<file path="src/rtl/painel_if.sv">
`default_nettype none
// ============================================================================
// Module  : painel_if
// Brief   : Keypad input and code/selection outputs of the front-panel stage.
// Revision: 1.0
// ============================================================================
interface painel_if;
    logic       tecla_prem;
    logic [3:0] tecla;
    logic [6:0] codigo;
    logic       codigo_pronto;
    logic [1:0] selecao;
    logic [1:0] n_digitos;
    logic [1:0] tentativas;
    logic       bloqueado;

    modport master (
        output tecla_prem, tecla,
        input  codigo, codigo_pronto, selecao, n_digitos, tentativas, bloqueado
    );

    modport slave (
        input  tecla_prem, tecla,
        output codigo, codigo_pronto, selecao, n_digitos, tentativas, bloqueado
    );
endinterface
`default_nettype wire

</file>
<file path="src/rtl/painel_entrada.sv">
`default_nettype none
// ============================================================================
// Module  : painel_entrada
// Brief   : Debounced keypad, two-digit code assembly, selection and lockout.
//           Optional idle timeout of partial entries: PAINEL_TIMEOUT_EN.
// Revision: 1.0
// ============================================================================
module painel_entrada #(
    parameter int unsigned DEB_CICLOS     = 3,
    parameter int unsigned CODIGO_OK      = 17,
    parameter int unsigned MAX_TENT       = 3,
    parameter int unsigned BLOQ_CICLOS    = 30,
    parameter int unsigned TIMEOUT_CICLOS = 10
) (
    input  logic     CLK,
    input  logic     reset,
    input  logic     power,
    painel_if.slave  pif
);
    localparam int c_DEB_W = $clog2(DEB_CICLOS + 1);
    localparam int c_BLQ_W = $clog2(BLOQ_CICLOS + 1);

    localparam logic [c_DEB_W-1:0] c_DEB     = c_DEB_W'(DEB_CICLOS);
    localparam logic [c_DEB_W-1:0] c_DEB_ONE = c_DEB_W'(1);
    localparam logic [c_BLQ_W-1:0] c_BLQ     = c_BLQ_W'(BLOQ_CICLOS);
    localparam logic [c_BLQ_W-1:0] c_BLQ_ONE = c_BLQ_W'(1);
    localparam logic [6:0]         c_OK_VAL  = 7'(CODIGO_OK);
    localparam logic [1:0]         c_MAX     = 2'(MAX_TENT);

    localparam logic [3:0] c_K_OK  = 4'hA;
    localparam logic [3:0] c_K_CLR = 4'hB;

    localparam logic [1:0] c_VAZIO    = 2'd0;
    localparam logic [1:0] c_UM       = 2'd1;
    localparam logic [1:0] c_DOIS     = 2'd2;
    localparam logic [1:0] c_BLOQUEIO = 2'd3;

    // ---------------- debouncer (ignores power) ----------------
    logic               r_armed;
    logic [c_DEB_W-1:0] r_deb_cnt;
    logic [3:0]         r_deb_key;
    logic [c_DEB_W-1:0] w_run;
    logic               w_evt;

    always_comb begin
        if (pif.tecla_prem && (r_deb_cnt != '0) && (pif.tecla == r_deb_key))
            w_run = r_deb_cnt + c_DEB_ONE;
        else
            w_run = c_DEB_ONE;
        w_evt = r_armed && pif.tecla_prem && (w_run == c_DEB);
    end

    always_ff @(posedge CLK) begin
        if (reset) begin
            r_armed   <= 1'b1;
            r_deb_cnt <= '0;
            r_deb_key <= '0;
        end else if (r_armed) begin
            if (!pif.tecla_prem) begin
                r_deb_cnt <= '0;
            end else if (w_evt) begin
                r_armed   <= 1'b0;
                r_deb_cnt <= '0;
            end else begin
                r_deb_cnt <= w_run;
                r_deb_key <= pif.tecla;
            end
        end else begin
            // Re-arm only after a full run of released samples.
            if (pif.tecla_prem) begin
                r_deb_cnt <= '0;
            end else if (r_deb_cnt + c_DEB_ONE == c_DEB) begin
                r_armed   <= 1'b1;
                r_deb_cnt <= '0;
            end else begin
                r_deb_cnt <= r_deb_cnt + c_DEB_ONE;
            end
        end
    end

    // ---------------- entry FSM ----------------
    logic [1:0]         r_state, w_state_next;
    logic [6:0]         r_valor, w_valor_next;
    logic [6:0]         r_codigo, w_codigo_next;
    logic               r_pronto, w_pronto_next;
    logic [1:0]         r_sel, w_sel_next;
    logic [1:0]         r_tent, w_tent_next;
    logic [c_BLQ_W-1:0] r_bloq_cnt, w_bloq_cnt_next;
    logic [1:0]         r_ndig, w_ndig_next;
    logic               r_bloq, w_bloq_next;

    logic       w_digito;
    logic       w_entrando;
    logic       w_acerto;
    logic [1:0] w_tent_inc;
    logic       w_lock;
    logic       w_tmo;

    assign w_digito   = (pif.tecla <= 4'd9);
    assign w_entrando = (r_state == c_UM) || (r_state == c_DOIS);
    assign w_acerto   = (r_valor == c_OK_VAL);
    assign w_tent_inc = r_tent + 2'd1;
    assign w_lock     = !w_acerto && (w_tent_inc == c_MAX);

`ifdef PAINEL_TIMEOUT_EN
    localparam int c_TMO_W = $clog2(TIMEOUT_CICLOS + 1);
    localparam logic [c_TMO_W-1:0] c_TMO_LAST = c_TMO_W'(TIMEOUT_CICLOS - 1);
    localparam logic [c_TMO_W-1:0] c_TMO_ONE  = c_TMO_W'(1);
    logic [c_TMO_W-1:0] r_idle;

    always_ff @(posedge CLK) begin
        if (reset || !power || w_evt || !w_entrando)
            r_idle <= '0;
        else
            r_idle <= r_idle + c_TMO_ONE;
    end

    assign w_tmo = w_entrando && !w_evt && (r_idle == c_TMO_LAST);
`else
    assign w_tmo = 1'b0;
`endif

    always_ff @(posedge CLK) begin
        if (reset) begin
            r_state    <= c_VAZIO;
            r_valor    <= '0;
            r_codigo   <= '0;
            r_pronto   <= 1'b0;
            r_sel      <= '0;
            r_tent     <= '0;
            r_bloq_cnt <= '0;
            r_ndig     <= '0;
            r_bloq     <= 1'b0;
        end else begin
            r_state    <= w_state_next;
            r_valor    <= w_valor_next;
            r_codigo   <= w_codigo_next;
            r_pronto   <= w_pronto_next;
            r_sel      <= w_sel_next;
            r_tent     <= w_tent_next;
            r_bloq_cnt <= w_bloq_cnt_next;
            r_ndig     <= w_ndig_next;
            r_bloq     <= w_bloq_next;
        end
    end

    always_comb begin
        w_state_next = r_state;
        if (!power) begin
            w_state_next = c_VAZIO;
        end else if (r_state == c_BLOQUEIO) begin
            // Events arriving on the expiry cycle are dropped with the rest.
            if (r_bloq_cnt == c_BLQ_ONE)
                w_state_next = c_VAZIO;
        end else if (w_evt) begin
            if (w_digito) begin
                if (r_state == c_VAZIO)
                    w_state_next = c_UM;
                else if (r_state == c_UM)
                    w_state_next = c_DOIS;
            end else if (pif.tecla == c_K_CLR) begin
                w_state_next = c_VAZIO;
            end else if ((pif.tecla == c_K_OK) && w_entrando) begin
                w_state_next = w_lock ? c_BLOQUEIO : c_VAZIO;
            end
        end else if (w_tmo) begin
            w_state_next = c_VAZIO;
        end
    end

    always_comb begin
        w_valor_next    = r_valor;
        w_codigo_next   = r_codigo;
        w_pronto_next   = 1'b0;
        w_sel_next      = r_sel;
        w_tent_next     = r_tent;
        w_bloq_cnt_next = r_bloq_cnt;
        if (!power) begin
            w_valor_next    = '0;
            w_codigo_next   = '0;
            w_sel_next      = '0;
            w_tent_next     = '0;
            w_bloq_cnt_next = '0;
        end else if (r_state == c_BLOQUEIO) begin
            w_bloq_cnt_next = r_bloq_cnt - c_BLQ_ONE;
        end else if (w_evt) begin
            if (w_digito) begin
                if (r_state == c_VAZIO)
                    w_valor_next = {3'b000, pif.tecla};
                else if (r_state == c_UM)
                    w_valor_next = r_valor * 7'd10 + {3'b000, pif.tecla};
            end else if (pif.tecla == c_K_CLR) begin
                w_valor_next = '0;
            end else if (pif.tecla == c_K_OK) begin
                if (w_entrando) begin
                    w_codigo_next = r_valor;
                    w_pronto_next = 1'b1;
                    w_valor_next  = '0;
                    if (w_acerto || w_lock)
                        w_tent_next = '0;
                    else
                        w_tent_next = w_tent_inc;
                    if (w_lock)
                        w_bloq_cnt_next = c_BLQ;
                end
            end else begin
                case (pif.tecla)
                    4'hC:    w_sel_next = 2'b01;
                    4'hD:    w_sel_next = 2'b10;
                    4'hE:    w_sel_next = 2'b11;
                    default: w_sel_next = r_sel;
                endcase
            end
        end else if (w_tmo) begin
            w_valor_next = '0;
        end

        case (w_state_next)
            c_UM:    w_ndig_next = 2'd1;
            c_DOIS:  w_ndig_next = 2'd2;
            default: w_ndig_next = 2'd0;
        endcase
        w_bloq_next = (w_state_next == c_BLOQUEIO);
    end

    assign pif.codigo        = r_codigo;
    assign pif.codigo_pronto = r_pronto;
    assign pif.selecao       = r_sel;
    assign pif.n_digitos     = r_ndig;
    assign pif.tentativas    = r_tent;
    assign pif.bloqueado     = r_bloq;
endmodule
`default_nettype wire

</file>
<file path="src/flat_wrapper.sv">
// flat-port wrapper written by rule: the top's interface ports become plain ports
module painel_entrada_flat 
#(
    parameter int unsigned DEB_CICLOS     = 3,
    parameter int unsigned CODIGO_OK      = 17,
    parameter int unsigned MAX_TENT       = 3,
    parameter int unsigned BLOQ_CICLOS    = 30,
    parameter int unsigned TIMEOUT_CICLOS = 10
)
  (CLK, reset, power, pif_tecla_prem, pif_tecla, pif_codigo, pif_codigo_pronto, pif_selecao, pif_n_digitos, pif_tentativas, pif_bloqueado);
  painel_if pif_i ();
  input  logic CLK;
  input  logic reset;
  input  logic power;
  input wire logic [$bits(pif_i.tecla_prem)-1:0] pif_tecla_prem;
  input wire logic [$bits(pif_i.tecla)-1:0] pif_tecla;
  output wire logic [$bits(pif_i.codigo)-1:0] pif_codigo;
  output wire logic [$bits(pif_i.codigo_pronto)-1:0] pif_codigo_pronto;
  output wire logic [$bits(pif_i.selecao)-1:0] pif_selecao;
  output wire logic [$bits(pif_i.n_digitos)-1:0] pif_n_digitos;
  output wire logic [$bits(pif_i.tentativas)-1:0] pif_tentativas;
  output wire logic [$bits(pif_i.bloqueado)-1:0] pif_bloqueado;
  assign pif_i.tecla_prem = pif_tecla_prem;
  assign pif_i.tecla = pif_tecla;
  assign pif_codigo = pif_i.codigo;
  assign pif_codigo_pronto = pif_i.codigo_pronto;
  assign pif_selecao = pif_i.selecao;
  assign pif_n_digitos = pif_i.n_digitos;
  assign pif_tentativas = pif_i.tentativas;
  assign pif_bloqueado = pif_i.bloqueado;
  painel_entrada #(.DEB_CICLOS(DEB_CICLOS), .CODIGO_OK(CODIGO_OK), .MAX_TENT(MAX_TENT), .BLOQ_CICLOS(BLOQ_CICLOS), .TIMEOUT_CICLOS(TIMEOUT_CICLOS)) u_core (.CLK(CLK), .reset(reset), .power(power), .pif(pif_i));
endmodule
</file>
<file path="config.mk">
export PLATFORM = asap7
export DESIGN_NAME = painel_entrada_flat
export DESIGN_NICKNAME = d
export VERILOG_FILES = /design/src/rtl/painel_if.sv /design/src/rtl/painel_entrada.sv /design/src/flat_wrapper.sv
export SDC_FILE = /design/constraint.sdc
export NUM_CORES = 1
export LEC_CHECK = 0
export BUFFER_PORTS_ARGS = -buffer_cell BUFx2_ASAP7_75t_R
export CAP_MARGIN = 25
export CORE_MARGIN = 1
export CORE_UTILIZATION = 40
export CORNER = WC
export DETAILED_ROUTE_END_ITERATION = 8
export SYNTH_ARGS = -nofsm -noshare
export SYNTH_HDL_FRONTEND = slang
export SYNTH_SLANG_ARGS = --single-unit
</file>
<file path="constraint.sdc">
# times in ps, capacitances in fF
create_clock -name CLK -period 600 [get_ports CLK]
set_input_delay 60 -clock CLK [delete_from_list [all_inputs] [get_ports CLK]]
set_output_delay 60 -clock CLK [all_outputs]
set_load 1 [all_outputs]
</file>
Word level (Yosys, flattened, before mapping)
Index checks and enable logic that the tools add are counted.

Register bits: 36. Output and inout port bits: 15. Input port bits: 8. Logic and storage cells: 108.

Equality and inequality tests: 20. Add/sub/neg operators: 4. Multipliers: 1. Reduce and logical (&&, ||, !) cells: 25. Bitwise operators: 6. Muxes and demuxes: 39. Order comparisons: 1.

Operator list (number): 7-bit two-way mux (7); 5-bit two-way mux (7); 2-bit two-way mux (17); 4-bit == test, second input constant (5); 6-bit AND reduction (3); 2-bit == test, second input constant (7); 2-bit nonzero test (5); 3-bit nonzero test (3); 7-bit by 4-bit adder with 7-bit output (1); 7-bit by 5-bit == test with 1-bit output, second input constant (1); 7-bit by 3-bit multiplier with 6-bit output, second input constant (1); 7-bit OR reduction (1); 1-bit logical AND (6); 1-bit two-way mux (6); 1-bit NOT (6); 2-bit case mux with 3 select lines (1); 5-bit by 1-bit == test with 1-bit output, second input constant (1); 5-bit AND reduction (1); 5-bit by 1-bit subtractor with 5-bit output, second input constant (1); 2-bit by 1-bit adder with 2-bit output, second input constant (2); 2-bit by 1-bit == test with 1-bit output, second input constant (2); 4-bit == test (1); 4-bit <= comparator, second input constant (1); 2-bit case mux with 2 select lines (1); 8 further kinds (9).

Depth between registers and ports, before layout
Word-level depth: 12. Mapped depth: 11. Depth with buffers taken out: 11.

Worst setup path after synthesis
OpenSTA, ideal clock, no wires.

Path type: reg-to-reg. Start point: reg u_core.r_valor[0]. End point: reg u_core.r_valor[6]. Setup time: 28.3 ps. Clock period less this slack: 534.3 ps. Data arrival time: 506.0 ps. Path buffers: 0. Slack: 65.7 ps. Data required time: 571.7 ps. Cell stages (with the launch flop): 9. Cells stage by stage: DFFHQNx1 > NOR2x1 > FAx1 > INVx1 > AND5x1 > AO21x1 > OR3x1 > AND4x2 > OA21x2.

Cells in the longest elaborated chain, start to end: 6.

Ends and longest elaborated chain: start, declared (RTL line painel_entrada.sv:83) `logic [6:0] r_valor, w_valor_next;`; start signal, assigned (RTL line painel_entrada.sv:136) `r_valor <= w_valor_next;`; 7-bit by 3-bit multiplier with 6-bit output (RTL line painel_entrada.sv:191) `w_valor_next = r_valor * 7'd10 + {3'b000, pif.tecla};`; 7-bit by 4-bit adder with 7-bit output (RTL line painel_entrada.sv:191); 7-bit two-way mux (RTL line painel_entrada.sv:190) `else if (r_state == c_UM)`; 7-bit two-way mux (RTL line painel_entrada.sv:188) `if (r_state == c_VAZIO)`; 7-bit two-way mux (RTL line painel_entrada.sv:187) `if (w_digito) begin`; 7-bit two-way mux (RTL line painel_entrada.sv:186) `end else if (w_evt) begin`.

Every way passes these cells. The select of a mux whose other input is x is not followed. A chain may end at the register's enable or synchronous reset.

Worst setup path after layout
Ends and elaborated chain as after synthesis.

==> qor.yml <==
cells_and_area:
  num_antenna_cells: 0
  finish.cell_count_without_fillers: 330
  synthToLayoutAreaGrowth_pct: 8.75
  stdcell_area_sq_um: 34.3
  layout.core_utilization: 0.451
  drive_above_1_share: 0.387
  finalNetCount: 276
synth:
  yosys.area.top_type_share: 0.333
  synth.most_common_cell: "DFFHQNx1"
  yosysUniqueCellTypes: 33
  postSynth.topFlopCell: "DFFHQNx1"
  number_of_synthesized_register_bits: 36
  synth-warning-count: 1
  synth.net_count: 267
  netlist_top_cells_area: "DFFHQNx1 (33%), OA21x2 (7.5%), NAND2x1 (6.7%)"
  synthTopCellsByCount: "DFFHQNx1 (36), INVx1 (35), NAND2x1 (24)"
  synth_seq_area_share: 0.333
  synthCells: 256
  synthesis.area_sq_um: 31.5
  async_reset_ff_frac: 0
  syn_area_per_cell_sq_um: 0.123
  netlist.top_cell.by_area: "DFFHQNx1"
placement:
  place_inst: 321
  numPortBuffers: 22
  detailed_placement_hpwl_um: 363
  preCtsSetupSlack_ps: 52.4
  placed_cell_area_sq_um: 32.8
  gp_congestion: 0.525
floorplanning:
  io-pin-count: 23
  fp.dieArea_sq_um: 118
  die_x_um: 10.9
  initial_cell_density_of_the_core: 0.414
  core_region_area_sq_um: 76.0
  placement_rows: 32
  die_height_um: 10.9
timing:
  hold_violations: 0
  rsz_0062_raised_after_global_routing: "no"
  clock.fmax_ghz: 1.79
  fin_worst_skew_ps: 7.62
  timing.final.max_slew_violations: 0
  max-slew-margin-rel: 0.576
  hold_slack_ps: 5.86
  finalCritPeriodShare: 0.931
  finalWorstSetupSlack_ps: 41.6
  timing.setup.tns_ps: 0
  finalWorstPathRequiredPeriod_ps: 558
  finalSetupViolations: 0
  worstMarginPinSlew_ps: 136
cts:
  clk_pin_slew_worst_paths_ps: 55
  cts_buffer_depth: 2
  cts.htree.levels: 2
  worstSkewPairLatency_ps: 81
  cts_post_setup_buffers_inserted: 0
  cts_resized: 0
  cts_num_sinks: 36
  cts-root-buf: "BUFx2"
  cts_buffers: 5
  cts_tree: "built"
critical_path:
  critical_path_required_ps: 659
  critPathMaxStageDelay_ps: 120
  timing.critical_path.buf_inv: 3
  end_kind: "flip-flop"
  cpMaxStageDelayCell: "DFFHQNx1"
  worstPathCellList: "INVx1 -> NAND2x1 -> FAx1 -> INVx1 -> FAx1 -> INVx1 -> OA21x2 -> OA21x2 -> OAI21x1 -> AND4x2 -> OA21x2"
  crit_path_start_kind: "flip-flop"
  worstPathArrival_ps: 618
  critPathTopFamily: "compound AO/OA/AOI/OAI gates"
  cp_max_fo: 6
  worstSetupPathType: "flip-flop to flip-flop"
global_routing:
  globalRouteTotalUtil: 0.0535
  grt_max_degree: 26
  grt_pass1_wl_um: 832
  groute.layer.m2.usage: 0.122
  grt.busiest_layer: "M2"
  groute.layer.m3.usage: 0.101
  gr-total-overflow: 0
  first_global_vias: 1899
  m4_usage: 0.0187
route:
  detail_route.vias_per_cell: 6.15
  num_vias: 2030
  firstDrtPassIters: 3
  remaining_drc_errors: 0
  post_drt_wl_per_cell_um: 1.51
  routed_wl_um: 498
  ant_nets: 0
  detail_route.iter0.violations: 43
power:
  cellPowerDensity_nw_per_um2: 3510
  power_frac_comb: 0.069
  irDropWorstVdd_v: 0.00154
  internal_power_uw: 94.7
  power.share.clock: 0.458
  power.total_uw: 120
  power.share.switching: 0.208
  sequentialPowerShare: 0.472
  switchingPower_uw: 25.0
  p_leak_nw: 465
job:
  max_cap_viol_count: 0
outcome:
  outcome: "finished, final reports clean"
worst_hold_path:
  hold_path_class: "input port to flip-flop"
==> registers in the layout, summed over array words and instances (netlist names), 2 cells and up <==
name / count
u_core.pif.tentativas: 2
u_core.r_state: 2
u_core.r_valor: 7
u_core.r_bloq_cnt: 5
u_core.r_deb_cnt: 2
u_core.pif.n_digitos: 2
u_core.r_deb_key: 4
u_core.pif.codigo: 7
u_core.pif.selecao: 2
==> worst min-delay path, stage by stage <==
cell	delay [ps]
BUFx2	19
BUFx2	25
AOI21x1	11
==> power by group through the flow <==
stage	logic (mW)	clock network, mW	registers [mW]
after floorplan	0.00787	0	0.0591
after detailed placement	0.00824	0	0.0592
final	0.00834	0.0551	0.0568
after global placement	0.00826	0	0.0592
after global routing	0.00882	0.0576	0.0569
after CTS	0.00836	0.0559	0.0568
==> cells by family after synthesis <==
family / Yosys count / share of synthesized area
and+or+nand+nor: 81 / 0.248
AOI/OAI and AO/OA: 64 / 0.216
buffers and inverters: 61 / 0.128
DFF: 36 / 0.333
xor gates and xnor gates: 11 / 0.0560
adders and majority gates: 3 / 0.0194
==> placed cells by master (no fill, tap or decap), types with 2 or more instances in the layout <==
cell type / count
AND3x1: 10
AND2x2: 9
AND4x2: 5
NAND2x1: 24
DFFHQNx1: 36
AO21x1: 19
XNOR2x2: 9
BUFx2: 32
XOR2x2: 2
AND5x1: 3
OR2x2: 2
FAx1: 3
NOR2x1: 11
BUFx24: 2
INVx1: 35
OA21x2: 23
AND4x1: 7
AOI21x1: 5
OR3x1: 5
OA211x2: 13
==> path summary, 6_finish.rpt <==
path                                          start                  end  slack [ps]  cells past startpoint
worst max-delay path              u_core.r_valor[0]    u_core.r_valor[6]          42                     11
worst min-delay path                          reset  u_core.r_deb_cnt[0]           6                      3
worst max register to register    u_core.r_valor[0]    u_core.r_valor[6]          42                     11
worst min register to register  u_core.r_deb_cnt[1]  u_core.r_deb_cnt[1]          95                      1
==> per-layer routing <==
layer / routed length [um] / vias to the layer above
M4: 27 / 20
M3: 226 / 71
M5: 19 / 0
M6: 0 / 0
M1: - / 854
M2: 224 / 1085
M7: 0 / -
==> what timing repair did <==
action / CTS / global route
endpoints found under the hold margin: 1 / 0
endpoints found under the setup margin: 0 / 0
hold buffers: 1 / 0
==> area by class of cell <==
| class | count | area [sq um] |
|---|---|---|
| inverter | 36 | 1.59 |
| fill | 402 | 41.8 |
| timing repair buffer | 27 | 1.97 |
| sequential | 36 | 10.5 |
| clock buffer | 8 | 1.36 |
| tap | 64 | 1.87 |
| multi-input combinational | 159 | 17.0 |
Power figures use the tool's default switching activity.
